[config.mk]
export PLATFORM = ihp-sg13g2
export DESIGN_NAME = usb_rx_ctrl
export DESIGN_NICKNAME = d
export VERILOG_FILES = /design/src/rtl/usb_rx_ctrl_pkg.sv /design/src/rtl/usb_nrzi_unstuff.sv /design/src/rtl/usb_rx_ctrl.sv
export SDC_FILE = /design/constraint.sdc
export NUM_CORES = 1
export LEC_CHECK = 0
export BUFFER_PORTS_ARGS = -buffer_cell sg13g2_buf_2
export CAP_MARGIN = 25
export CELL_PAD_IN_SITES_DETAIL_PLACEMENT = 0
export CELL_PAD_IN_SITES_GLOBAL_PLACEMENT = 1
export CORE_MARGIN = 35
export CORE_UTILIZATION = 35
export DETAILED_ROUTE_END_ITERATION = 16
export PLACE_DENSITY = 0.73
export SYNTH_ARGS = -nofsm -noshare
export SYNTH_HDL_FRONTEND = slang
export SYNTH_SLANG_ARGS = --single-unit
export TNS_END_PERCENT = 10
[constraint.sdc]
create_clock -name clk -period 1.8 [get_ports clk]
set_input_delay 0.18 -clock clk [delete_from_list [all_inputs] [get_ports clk]]
set_output_delay 0.18 -clock clk [all_outputs]
set_load 0.005 [all_outputs]
[src/rtl/usb_rx_ctrl_pkg.sv]
// usb_rx_ctrl_pkg: shared line-symbol encoding and receive-FSM state type.
// Symbols are {dp-ish, dm-ish} pairs as delivered by the CDR; only the four named values matter.
package usb_rx_ctrl_pkg;
    typedef logic [1:0] d_port_t;
    localparam d_port_t SE0 = 2'b00;
    localparam d_port_t J   = 2'b01;
    localparam d_port_t K   = 2'b10;
    localparam d_port_t SE1 = 2'b11;
    typedef enum logic [2:0] {IDLE, SYNC, DATA, EOP, ERR} rx_state_t;
    function automatic logic is_jk(d_port_t s);
        return s == J || s == K;
    endfunction
endpackage

[src/rtl/usb_nrzi_unstuff.sv]
// usb_nrzi_unstuff: NRZI decoder and bit unstuffer for the low-speed receive path.
// Ports:
//   clk, reset   system clock, synchronous active-high reset
//   sym_i        retimed line symbol
//   strobe_i     one-cycle bit strobe
//   load_i       preload the ones counter to 1 (SYNC's trailing K is a decoded 1)
//   bit_o        raw NRZI-decoded bit (meaningful for J/K symbols only)
//   bit_stb_o    a data bit survives unstuffing this cycle
//   stuff_err_o  a 1 arrived where a stuffed 0 was mandatory
module usb_nrzi_unstuff
    import usb_rx_ctrl_pkg::*;
#(
    parameter int STUFF_LEN = 6
) (
    input  logic    clk,
    input  logic    reset,
    input  d_port_t sym_i,
    input  logic    strobe_i,
    input  logic    load_i,
    output logic    bit_o,
    output logic    bit_stb_o,
    output logic    stuff_err_o
);
    d_port_t    prev_q;
    logic [2:0] ones_q;
    logic       jk;
    logic       stuff;

    assign jk          = is_jk(sym_i);
    assign bit_o       = sym_i == prev_q;
    // After STUFF_LEN ones the next bit is the stuffed one and is never delivered.
    assign stuff       = ones_q == 3'(STUFF_LEN);
    assign bit_stb_o   = strobe_i && jk && !stuff;
    assign stuff_err_o = strobe_i && jk && stuff && bit_o;

    always_ff @(posedge clk) begin
        if (reset) begin
            prev_q <= J;
            ones_q <= '0;
        end else if (strobe_i) begin
            if (jk) prev_q <= sym_i;
            if (load_i) ones_q <= 3'd1;
            else if (!jk || stuff || !bit_o) ones_q <= '0;
            else ones_q <= ones_q + 3'd1;
        end
    end
endmodule

[src/rtl/usb_rx_ctrl.sv]
// usb_rx_ctrl: low-speed USB receive sequencer (SYNC, unstuffed byte assembly, EOP, errors).
// Ports:
//   clk, reset   24 MHz clock, synchronous active-high reset
//   q, strobe    retimed line symbol and its one-cycle bit strobe from the CDR
//   rx_active    high from SYNC completion until EOP or error
//   rx_data      assembled byte, valid while rx_valid
//   rx_valid     one-cycle pulse per byte
//   rx_eop       one-cycle pulse on a good byte-aligned EOP
//   rx_error     one-cycle pulse on framing, stuff or babble error
//   byte_cnt     bytes delivered in the current packet
module usb_rx_ctrl
    import usb_rx_ctrl_pkg::*;
#(
    parameter int STUFF_LEN     = 6,
    parameter int MAX_PKT_BYTES = 64,
    parameter int SE0_MAX_BITS  = 3
) (
    input  logic       clk,
    input  logic       reset,
    input  d_port_t    q,
    input  logic       strobe,
    output logic       rx_active,
    output logic [7:0] rx_data,
    output logic       rx_valid,
    output logic       rx_eop,
    output logic       rx_error,
    output logic [6:0] byte_cnt
);
    rx_state_t  state_q;
    logic [2:0] sync_cnt_q;
    logic [2:0] bit_cnt_q;
    logic [1:0] se0_cnt_q;
    logic [7:0] sr_q;
    logic       j_seen_q;
    logic       rx_active_q;
    logic [7:0] rx_data_q;
    logic       rx_valid_q;
    logic       rx_eop_q;
    logic       rx_error_q;
    logic [6:0] byte_cnt_q;

    logic       dec_bit;
    logic       bit_stb;
    logic       stuff_err;
    logic       sync_done;
    logic       err_hit;
    d_port_t    sync_exp;
    logic [7:0] sr_next;

    // SYNC is KJKJKJKK; sync_cnt counts symbols already matched.
    assign sync_exp  = (sync_cnt_q == 3'd7 || !sync_cnt_q[0]) ? K : J;
    assign sync_done = strobe && state_q == SYNC && q == sync_exp && sync_cnt_q == 3'd7;
    assign sr_next   = {dec_bit, sr_q[7:1]};

    always_comb begin
        err_hit = 1'b0;
        if (strobe && state_q == DATA && q != SE0)
            err_hit = q == SE1 || stuff_err || (bit_stb && byte_cnt_q == 7'(MAX_PKT_BYTES));
        if (strobe && state_q == EOP)
            err_hit = !(q == SE0 && se0_cnt_q != 2'(SE0_MAX_BITS)) && !(q == J && bit_cnt_q == 3'd0);
    end

    usb_nrzi_unstuff #(.STUFF_LEN(STUFF_LEN)) u_nrzi (
        .clk        (clk),
        .reset      (reset),
        .sym_i      (q),
        .strobe_i   (strobe),
        .load_i     (sync_done),
        .bit_o      (dec_bit),
        .bit_stb_o  (bit_stb),
        .stuff_err_o(stuff_err)
    );

    always_ff @(posedge clk) begin
        rx_valid_q <= 1'b0;
        rx_eop_q   <= 1'b0;
        rx_error_q <= 1'b0;
        if (reset) begin
            state_q     <= IDLE;
            sync_cnt_q  <= '0;
            bit_cnt_q   <= '0;
            se0_cnt_q   <= '0;
            sr_q        <= '0;
            j_seen_q    <= 1'b0;
            rx_active_q <= 1'b0;
            rx_data_q   <= '0;
            byte_cnt_q  <= '0;
        end else if (err_hit) begin
            state_q     <= ERR;
            rx_error_q  <= 1'b1;
            rx_active_q <= 1'b0;
            j_seen_q    <= 1'b0;
        end else if (strobe) begin
            case (state_q)
                IDLE: if (q == K && !dec_bit) begin
                    state_q    <= SYNC;
                    sync_cnt_q <= 3'd1;
                end
                SYNC: if (q != sync_exp) begin
                    state_q <= IDLE;
                end else if (sync_done) begin
                    state_q     <= DATA;
                    rx_active_q <= 1'b1;
                    byte_cnt_q  <= '0;
                    bit_cnt_q   <= '0;
                end else begin
                    sync_cnt_q <= sync_cnt_q + 3'd1;
                end
                DATA: if (q == SE0) begin
                    state_q   <= EOP;
                    se0_cnt_q <= 2'd1;
                end else if (bit_stb) begin
                    sr_q      <= sr_next;
                    bit_cnt_q <= bit_cnt_q + 3'd1;
                    if (bit_cnt_q == 3'd7) begin
                        rx_data_q  <= sr_next;
                        rx_valid_q <= 1'b1;
                        byte_cnt_q <= byte_cnt_q + 7'd1;
                    end
                end
                EOP: if (q == SE0) begin
                    se0_cnt_q <= se0_cnt_q + 2'd1;
                end else begin
                    state_q     <= IDLE;
                    rx_eop_q    <= 1'b1;
                    rx_active_q <= 1'b0;
                end
                ERR: begin
                    if (q == J && j_seen_q) state_q <= IDLE;
                    j_seen_q <= q == J;
                end
                default: state_q <= IDLE;
            endcase
        end
    end

    assign rx_active = rx_active_q;
    assign rx_data   = rx_data_q;
    assign rx_valid  = rx_valid_q;
    assign rx_eop    = rx_eop_q;
    assign rx_error  = rx_error_q;
    assign byte_cnt  = byte_cnt_q;
endmodule
==> impl_metrics.json, run 1 <==
{
  "maxCapViolCount": 0,
  "wire_per_inst_um": 22.4,
  "clkLatencyLatePin_ns": 0.23,
  "synth_area_leaders": "dfrbpq_1 (46%), a21oi_1 (9.3%), o21ai_1 (5.0%)",
  "grt_max_degree": 9,
  "cp.required_ns": 1.90,
  "hold_viol_final": 0,
  "critPathBufInv": 1,
  "grt_usage_pct": 3.52,
  "remaining_drc_errors": 0,
  "arrival_ns": 1.61,
  "drtPass1Iterations": 5,
  "ys_types": 34,
  "cts_tree": "built",
  "die-width_um": 184,
  "drive_above_1_share_pct": 11.1,
  "drv_fanout": 0,
  "viasPerCell": 5.83,
  "synth_top_area_share_pct": 46.1,
  "fin_nets": 380,
  "fill_cells": 826,
  "rows": 29,
  "ir_worst_vdd_mv": 3.63,
  "clock-sinks": 43,
  "cts_buffer_depth": 2,
  "multi_input_area_um2": 2090,
  "fmax_ghz": 0.664,
  "ctsHtreeMaxLevel": 3,
  "hold_buffers": 0,
  "power.share.switching_pct": 16.2,
  "crit_chain": "nor3_1 -> nand4_1 -> a22oi_1 -> a21o_1 -> buf_1 -> nand2_1 -> a21oi_1",
  "numCtsBuffers": 9,
  "ys_seq_area_share_pct": 46.1,
  "status": "finished, final reports clean",
  "worst_pin_slew_ns": 0.256,
  "fin_worst_skew_ns": 0.00583,
  "grt_antenna_before_repair": 0,
  "drv_slew": 0,
  "taps": 0,
  "die_y_um": 184,
  "slowest_delay_ns": 0.24,
  "grt_pass1_vias": 2265,
  "grt_pass1_wl_um": 13800,
  "path_delay_family": "compound AO/OA/AOI/OAI gates",
  "start_util_pct": 36.5,
  "seq_area_um2": 2110,
  "core-area_um2": 12500,
  "critPathMaxFanout": 7,
  "synth_top_area_cell": "dfrbpq_1",
  "cts_root_buf": "buf_4",
  "holdWs_ns": 0.133,
  "setup_viol": 0,
  "grt-ovfl-total": 0,
  "intPower_w": 0.00152,
  "io_buffers": 23,
  "seqPwrFrac_pct": 71.7,
  "pre_cts_ws_ns": 0.245,
  "ant_nets": 0,
  "routed_wl_um": 8470,
  "cts.repair.resized": 0,
  "ys_seq_elements": 43,
  "pwr-share-clk_pct": 23.3,
  "p_per_area_nw_per_um2": 354,
  "finalCriticalPeriod_ns": 1.51,
  "diodes": 0,
  "switchingPower_w": 0.000294,
  "setup_tns_ns": 0,
  "pwr-share-comb_pct": 5.0,
  "ys.flop_type": "dfrbpq_1",
  "timing.final.crit_share_pct": 83.7,
  "maxSlewHeadroom_pct": 89.8,
  "drt_iter0_drc": 111,
  "netlist_instances": 292,
  "hpwl_um": 6460,
  "place.gp.congestion": 0.498,
  "dieArea_um2": 34000,
  "min_path_type": "primary input to flop",
  "clk_pin_slew_ns": 0.05,
  "fin_ws_ns": 0.293,
  "cp-end-kind": "flop",
  "leakage_nw": 470,
  "yosys_warnings": 1,
  "vias": 2203,
  "syn_area_per_cell_um2": 15.7,
  "syn2layout_area_growth_pct": 11.9,
  "cts_setup_buffers": 0,
  "critical_path.startpoint_type": "flop",
  "rsz0062_at_grt": "no",
  "syn_area_um2": 4570,
  "cp_slowest_cell": "a21o_1",
  "crit_type": "flop to flop",
  "top_level_ports": 24
}
[sequential cells by signal, indices dropped and copies added, names as in the netlist]
signal	flops
rx_data	8
byte_cnt	7
sr_q	7
bit_cnt_q	3
state_q	3
sync_cnt_q	3
u_nrzi.ones_q	3
se0_cnt_q	2
u_nrzi.prev_q	2
j_seen_q	1
rx_active	1
rx_eop	1
rx_error	1
rx_valid	1
[power groups by stage]
stage	clock, W	sequential (W)	combinational, W
2_1_floorplan	0	0.00132	0.0000840
3_3_place_gp	0	0.00132	0.0000890
3_5_place_dp	0	0.00132	0.0000896
4_1_cts	0.000438	0.00130	0.0000903
5_1_grt	0.000477	0.00130	0.000104
6_report	0.000422	0.00130	0.0000909
[per-layer routing]
layer / wire length (um) / vias to the layer above / track usage, %
Metal1: - / 1179 / -
Metal2: 4380 / 980 / 8.35
Metal3: 3920 / 44 / 5.96
Metal4: 164 / 0 / 0.0129
Metal5: 0 / - / 0
[per-stage QoR]
| stage | util [%] | area [um2] | total power [W] | cells |
|---|---|---|---|---|
| after floorplan | - | 4880 | 0.00140 | 334 |
| final | 40.9 | 5120 | 0.00181 | 378 |
| after detailed placement | 39.6 | 4960 | 0.00141 | 364 |
| after global routing | 40.9 | 5120 | 0.00188 | 378 |
| after CTS | 40.9 | 5120 | 0.00183 | 378 |
| after global placement | 39.6 | 4960 | 0.00141 | 364 |
[Yosys cell counts, types with 5 or more instances]
master	number
a21oi_1	47
dfrbpq_1	43
nand2_1	29
o21ai_1	25
nor2_1	19
inv_1	16
nand3_1	16
nand4_1	10
nor3_1	10
and3_1	7
a21o_1	6
and2_1	6
nand2b_1	6
nor2b_1	5
[final timing paths]
| path | from | slack (ns) | endpoint | cells after the start |
|---|---|---|---|---|
| setup / recovery | byte_cnt[1] | 0.29 | sr_q[3] | 7 |
| setup reg to reg | byte_cnt[1] | 0.29 | sr_q[3] | 7 |
| hold reg to reg | se0_cnt_q[1] | 0.30 | se0_cnt_q[1] | 2 |
| hold / removal | reset | 0.13 | sync_cnt_q[1] | 2 |
[layout make-up]
cell class	instances	share of cell area, %
Tie cell	43	6.09
Inverter	16	1.70
Clock buffer	9	2.55
Sequential cell	43	41.1
Clock inverter	5	0.532
Multi-Input combinational cell	217	40.8
Timing Repair Buffer	45	7.23
[cell families (layout without fill, tap and decap cells)]
logic type / Yosys count / in the layout / share of synthesized area [%]
AOI/OAI and AO/OA: 86 / 86 / 18.4
xor gates and xnor gates: 3 / 3 / 0.952
buffers and inverters: 31 / 75 / 8.17
DFF: 43 / 43 / 46.1
muxes: 4 / 4 / 1.63
other: 1 / 43 / 0.159
and+or+nand+nor: 124 / 124 / 24.6
[placed cells by master (no fill, tap or decap), drive strengths merged]
cell type  count
dfrbpq        43
tiehi         43
nor3          10
or2            6
and2           6
xor2           1
nand3b         4
nor2b          7
mux2           4
nand2         29
a22oi          1
a21o           6
nand4         10
nor2          19
nand3         16
or3            1
inv           21
a221oi         4
xnor2          2
a21oi         50
nand2b         6
buf           54
o21ai         25
and3           7
nor4           3
Note: power is estimated with default switching activity, not from simulation.
==> inputs of run 2 (changes only) <==
--- a/config.mk
+++ b/config.mk
@@ -5,6 +5,7 @@
 export SDC_FILE = /design/constraint.sdc
 export NUM_CORES = 1
 export LEC_CHECK = 0
+export ABC_AREA = 1
 export BUFFER_PORTS_ARGS = -buffer_cell sg13g2_buf_2
 export CAP_MARGIN = 25
 export CELL_PAD_IN_SITES_DETAIL_PLACEMENT = 0
@@ -12,7 +13,7 @@
 export CORE_MARGIN = 35
 export CORE_UTILIZATION = 35
 export DETAILED_ROUTE_END_ITERATION = 16
-export PLACE_DENSITY = 0.73
+export PLACE_DENSITY = 0.77
 export SYNTH_ARGS = -nofsm -noshare
 export SYNTH_HDL_FRONTEND = slang
 export SYNTH_SLANG_ARGS = --single-unit
==> constraint.sdc (replaced) <==
create_clock -name clk -period 1.3 [get_ports clk]
set_input_delay 0.13 -clock clk [delete_from_list [all_inputs] [get_ports clk]]
set_output_delay 0.13 -clock clk [all_outputs]
set_load 0.005 [all_outputs]
==> run 2 against run 1 <==
- the flow now finishes with violations (setup timing)
- final area up 9.8%
- via count is 1.3% higher
- register-to-register slack lost 0.36 ns
- global-route usage is 0.095 points lower
- worst hold slack lost 0.030 ns
- final cell count is 18% higher
- utilization rose by 7.4 points
- wire length grew 2.7%
- first-iteration DRC count is 12% lower
- largest cell class unchanged
==> impl_metrics.json, run 2 <==
{
  "status": "complete, but fails checks",
  "violations": "setup timing",
  "grt_pass1_vias": 2261,
  "stdcell_count": 447,
  "critical_path.startpoint_type": "flop",
  "min_path_type": "primary input to flop",
  "diodes": 0,
  "drive_above_1_share_pct": 23.7,
  "ant_nets": 0,
  "remaining_drc_errors": 0,
  "synth_top_area_cell": "dfrbpq_1",
  "clkLatencyLatePin_ns": 0.22,
  "io_buffers": 23,
  "metal2Wirelength_um": 4820,
  "cp.required_ns": 1.39,
  "netlist_instances": 298,
  "cts_buffer_depth": 2,
  "yosys_warnings": 1,
  "fin_ws_ns": -0.0625,
  "cp-end-kind": "flop",
  "start_util_pct": 36.5,
  "viasPerCell": 4.99,
  "drv_slew": 0,
  "maxCapViolCount": 0,
  "arrival_ns": 1.46,
  "holdWs_ns": 0.103,
  "synth_top_area_share_pct": 49.7,
  "synth.most_common_cell": "nand2_1",
  "drv_fanout": 0,
  "critPathMaxFanout": 2,
  "final_cell_mix": "buf_1 (63), tiehi (43), nand2_1 (42)",
  "setup_viol": 10,
  "syn_area_um2": 4240,
  "rsz0062_at_grt": "yes",
  "grt_max_degree": 9,
  "synth_area_leaders": "dfrbpq_1 (50%), nand2_1 (8.7%), nor2_1 (7.5%)",
  "ys_types": 27,
  "clock-sinks": 43,
  "grt-ovfl-total": 0,
  "hpwl_um": 6420,
  "hold_buffers": 0,
  "ys_seq_elements": 43,
  "r2r_cells": 14,
  "crit_type": "flop to flop",
  "place.gp.congestion": 0.488,
  "ys.flop_type": "dfrbpq_1",
  "fmax_ghz": 0.734,
  "cts_tree": "built",
  "syn2layout_area_growth_pct": 32.5,
  "die_y_um": 180,
  "hold_viol_final": 0,
  "cts_root_buf": "buf_4",
  "ctsHtreeMaxLevel": 3,
  "syn_area_per_cell_um2": 14.2,
  "taps": 0,
  "grt_pass1_wl_um": 13200,
  "dieArea_um2": 32400,
  "top_level_ports": 24,
  "leakage_nw": 392,
  "metal4_length_um": 150,
  "dp_cells": 419,
  "rows": 28,
  "p_per_area_nw_per_um2": 486,
  "grt_antenna_before_repair": 0,
  "die-width_um": 180,
  "drtPass1Iterations": 4,
  "clk_pin_slew_ns": 0.05,
  "worstHoldPathCells": 2,
  "setup_tns_ns": -0.341,
  "finalCriticalPeriod_ns": 1.36,
  "vias": 2232,
  "maxSlewHeadroom_pct": 90.3,
  "ir_worst_vdd_mv": 8.09,
  "worst_pin_slew_ns": 0.243,
  "numCtsBuffers": 9,
  "drt_iter0_drc": 98,
  "routed_wl_um": 8700,
  "fin_worst_skew_ns": 0.00503,
  "ys_top_cells_by_count": "nand2_1 (51), nor2_1 (44), dfrbpq_1 (43)",
  "seq_area_um2": 2110,
  "metal3_length_um": 3730,
  "fin_nets": 449,
  "fill_cells": 753,
  "grt_usage_pct": 3.43,
  "final_common_cell": "buf_1",
  "ys_seq_area_share_pct": 49.7,
  "multi_input_area_um2": 1980,
  "wire_per_inst_um": 19.5,
  "utilization_pct": 48.3,
  "largest_reg_flops": 8,
  "power_w": 0.00273,
  "timing.final.crit_share_pct": 105,
  "core-area_um2": 11600
}
run 2: cell count changes after synthesis, sizes merged, moves of 5 or more:
cell and change:
nor2 +32, nand2 +28, inv +20, a21oi -14
buf -9, nand4 -8, and3 -7, o21ai -7
a21o -6, and2 -6, nor3 +5, or2 -5
run 2: layout make-up:
cell class / count / area share [%]
Clock inverter: 5 / 0.484
Timing Repair Buffer: 99 / 14.9
Clock buffer: 9 / 2.32
Tie cell: 43 / 5.55
Sequential cell: 43 / 37.6
Inverter: 36 / 3.87
Multi-Input combinational cell: 212 / 35.2
run 2: critical path, cell delays in order (launching register included):
cell	delay (ns)
dfrbpq_2	0.20
buf_1	0.07
buf_1	0.06
buf_1	0.06
buf_1	0.06
buf_1	0.07
buf_1	0.07
buf_1	0.07
buf_1	0.07
buf_1	0.06
buf_1	0.06
buf_1	0.07
nand3_1	0.12
xnor2_1	0.13
nor2_1	0.08
run 2: kinds of logic (layout without fill, tap and decap cells):
family | after synthesis | count (layout) | synth area share (%)
other | 1 | 43 | 0.171
buffers and inverters | 42 | 149 | 6.59
flip-flops | 43 | 43 | 49.7
AND/OR/NAND/NOR | 154 | 154 | 30.2
XOR/XNOR | 3 | 3 | 1.03
AO/OA/AOI/OAI | 55 | 55 | 12.3
run 2: per-stage QoR:
step,instance area [um2],setup WS [ns]
after floorplan,4550,-0.0240
after global placement,5170,-0.152
after detailed placement,5170,-0.145
after CTS,5390,-0.0306
after global routing,5620,-0.161
final,5620,-0.0625
run 2: path summary, 6_finish.rpt:
path	slack, ns	startpoint	endpoint
worst min-delay path	0.10	reset	byte_cnt[6]
worst max register to register	-0.06	u_nrzi.ones_q[1]	u_nrzi.ones_q[2]
worst max-delay path	-0.06	u_nrzi.ones_q[1]	u_nrzi.ones_q[2]
worst min register to register	0.30	rx_active	rx_active
run 2: repair_timing:
item	in CTS	in global routing
endpoints found under the setup margin	10	36
gates resized for setup	12	34
setup buffers	2	12
pin swaps	4	10
cloned	0	0
run 2: layer usage:
layer | vias up | GRT usage (%) | part of all wire [%]
Metal3 | 35 | 5.74 | 43
Metal5 | - | 0 | 0
Metal1 | 1249 | - | -
Metal4 | 0 | 0 | 1.7
Metal2 | 948 | 8.21 | 55
run 2: where the power goes:
group / total [W] / switching [W] / internal, W
sequential: 0.00185 / 0.0000187 / 0.00183
combinational: 0.000307 / 0.000190 / 0.000116
clock: 0.000573 / 0.000306 / 0.000266
==> inputs of run 3 (changes only) <==
--- a/config.mk
+++ b/config.mk
@@ -11,9 +11,9 @@
 export CELL_PAD_IN_SITES_DETAIL_PLACEMENT = 0
 export CELL_PAD_IN_SITES_GLOBAL_PLACEMENT = 1
 export CORE_MARGIN = 35
-export CORE_UTILIZATION = 35
+export CORE_UTILIZATION = 40
 export DETAILED_ROUTE_END_ITERATION = 16
-export PLACE_DENSITY = 0.77
+export PLACE_DENSITY = 0.85
 export SYNTH_ARGS = -nofsm -noshare
 export SYNTH_HDL_FRONTEND = slang
 export SYNTH_SLANG_ARGS = --single-unit
==> run 3 against run 2 <==
- the flow still finishes with violations (setup timing)
- power hardly changed
- utilization grew 5.9 points
- register-to-register slack about the same
- sequential cell count is the same
- final cell count decreased by 1.8%
- die area decreased by 7.7%
- largest power group unchanged
==> impl_metrics.json, run 3 (synthesized netlist as in run 2, its figures left out) <==
{
  "place.gp.congestion": 0.478,
  "diodes": 0,
  "ctsHtreeMaxLevel": 3,
  "path_depth": 13,
  "final_cell_mix": "buf_1 (55), nand2_1 (44), tiehi (43)",
  "power_w": 0.00273,
  "cts_root_buf": "buf_4",
  "slowest_delay_ns": 0.19,
  "taps": 0,
  "finalCriticalPeriod_ns": 1.35,
  "syn2layout_area_growth_pct": 29.0,
  "io_buffers": 23,
  "die_y_um": 173,
  "metal3_length_um": 3510,
  "fin_nets": 441,
  "ant_nets": 0,
  "rsz0062_at_grt": "yes",
  "grt_max_degree": 9,
  "r2r_cells": 13,
  "fin_worst_skew_ns": 0.00672,
  "r2r-end": "byte_cnt[0]",
  "drive_above_1_share_pct": 22.8,
  "maxSlewHeadroom_pct": 91.1,
  "timing.final.crit_share_pct": 104,
  "metal4_length_um": 113,
  "die-width_um": 173,
  "final_common_cell": "buf_1",
  "fin_ws_ns": -0.0538,
  "ir_worst_vdd_mv": 5.09,
  "setup_viol": 6,
  "drv_fanout": 0,
  "crit_end": "byte_cnt[0]",
  "vias": 2171,
  "arrival_ns": 1.47,
  "clkLatencyLatePin_ns": 0.23,
  "regToRegSetupSlack_ns": -0.05,
  "critical_path.startpoint_type": "flop",
  "rows": 26,
  "remaining_drc_errors": 0,
  "worstReg2RegStart": "u_nrzi.ones_q[1]",
  "critPathBufInv": 4,
  "wire_per_inst_um": 18.8,
  "start_util_pct": 42.0,
  "fmax_ghz": 0.739,
  "drtPass1Iterations": 4,
  "grt_antenna_before_repair": 0,
  "numCtsBuffers": 9,
  "status": "complete, but fails checks",
  "hold_viol_final": 0,
  "clock-sinks": 43,
  "crit_chain": "inv_2 -> nor3_2 -> inv_1 -> nand2_1 -> nand3_1 -> nand2_1 -> nand2_2 -> nand2_2 -> nand4_1 -> buf_2 -> buf_2 -> a21oi_2 -> nor2_1",
  "grt-ovfl-total": 0,
  "cts_tree": "built",
  "stdcell_count": 439,
  "largest_reg_flops": 8,
  "worst_pin_slew_ns": 0.223,
  "core-area_um2": 10100,
  "violations": "setup timing",
  "crit_type": "flop to flop",
  "leakage_nw": 303,
  "hpwl_um": 6370,
  "setup_tns_ns": -0.221,
  "path_delay_family": "simple AND/OR/NAND/NOR gates",
  "startpoint": "u_nrzi.ones_q[1]",
  "dp_cells": 411,
  "metal2Wirelength_um": 4620,
  "cts_buffer_depth": 2,
  "p_per_area_nw_per_um2": 499,
  "cp_slowest_cell": "dfrbpq_2",
  "min_path_type": "primary input to flop",
  "cp.required_ns": 1.42,
  "dieArea_um2": 29900,
  "clk_pin_slew_ns": 0.04,
  "drv_slew": 0,
  "grt_pass1_vias": 2217,
  "grt_pass1_wl_um": 13000,
  "maxCapViolCount": 0,
  "critPathMaxFanout": 7,
  "cp-end-kind": "flop",
  "grt_usage_pct": 3.69,
  "worstHoldPathCells": 2,
  "top_level_ports": 24,
  "routed_wl_um": 8250,
  "viasPerCell": 4.95,
  "hold_buffers": 0,
  "drt_iter0_drc": 91
}
-- run 3: cell count changes in the layout (fill, tap and decap cells not counted), moves of 2 or more --
| cell | previous run | this run |
|---|---|---|
| buf_8 | 3 | 0 |
| dfrbpq_1 | 39 | 37 |
| nand2_2 | 15 | 13 |
| nor3_1 | 5 | 10 |
| nand2_1 | 42 | 44 |
| dfrbpq_2 | 4 | 6 |
| buf_2 | 31 | 34 |
| nor3_2 | 10 | 5 |
| buf_1 | 63 | 55 |
-- run 3: report_power, final --
| group | switching (W) | internal, W | total, W |
|---|---|---|---|
| clock network | 0.000316 | 0.000266 | 0.000582 |
| logic | 0.000184 | 0.000111 | 0.000296 |
| registers | 0.0000193 | 0.00183 | 0.00185 |
| total | 0.000520 | 0.00221 | 0.00273 |
-- run 3: cell type report --
class / instances / area, um2
clock buffers: 9 / 131
clock inverters: 5 / 27.2
fillers: 630 / 4620
inverters: 36 / 214
multi-input cells: 212 / 1930
flip-flops and latches: 43 / 2120
tie cells: 43 / 312
repair buffers: 91 / 737
-- run 3: how the worst min path moves through the flow --
stage            startpoint      endpoint  slack [ns]
2_1_floorplan         reset    rx_data[3]        0.19
3_3_place_gp   se0_cnt_q[1]  se0_cnt_q[1]        0.27
3_5_place_dp   se0_cnt_q[1]  se0_cnt_q[1]        0.28
4_1_cts               reset    rx_data[4]        0.07
5_1_grt               reset    rx_data[4]        0.06
6_report              reset    rx_data[3]        0.07
-- run 3: worst register-to-register path, stage by stage (launching register included) --
cell      delay [ns]
dfrbpq_2        0.19
inv_2           0.03
nor3_2          0.10
inv_1           0.06
nand2_1         0.04
nand3_1         0.08
nand2_1         0.07
nand2_2         0.05
nand2_2         0.07
nand4_1         0.19
buf_2           0.17
buf_2           0.09
a21oi_2         0.05
nor2_1          0.03
-- run 3: metal layers --
| metal | vias up | share of wire (%) | GRT usage (%) |
|---|---|---|---|
| Metal1 | 1232 | - | - |
| Metal2 | 915 | 56 | 8.94 |
| Metal3 | 24 | 43 | 6.12 |
| Metal4 | 0 | 1.4 | 0 |
| Metal5 | - | 0 | 0 |
-- run 3: stage by stage --
| step | hold slack, ns | cell area (um2) | util (%) | worst slack, ns |
|---|---|---|---|---|
| global route | 0.0626 | 5470 | 54.2 | -0.174 |
| floorplan | 0.189 | 4550 | - | -0.0240 |
| global placement | 0.275 | 5090 | 50.4 | -0.0623 |
| CTS | 0.0660 | 5350 | 53.0 | -0.0193 |
| finish | 0.0718 | 5470 | 54.2 | -0.0538 |
| detailed placement | 0.279 | 5090 | 50.4 | -0.0930 |
-- run 3: timing repair --
action / 4_1_cts / 5_1_grt
setup endpoints to repair: 22 / 36
pin swaps: 7 / 9
gates resized for setup: 10 / 29
setup buffers: 10 / 5
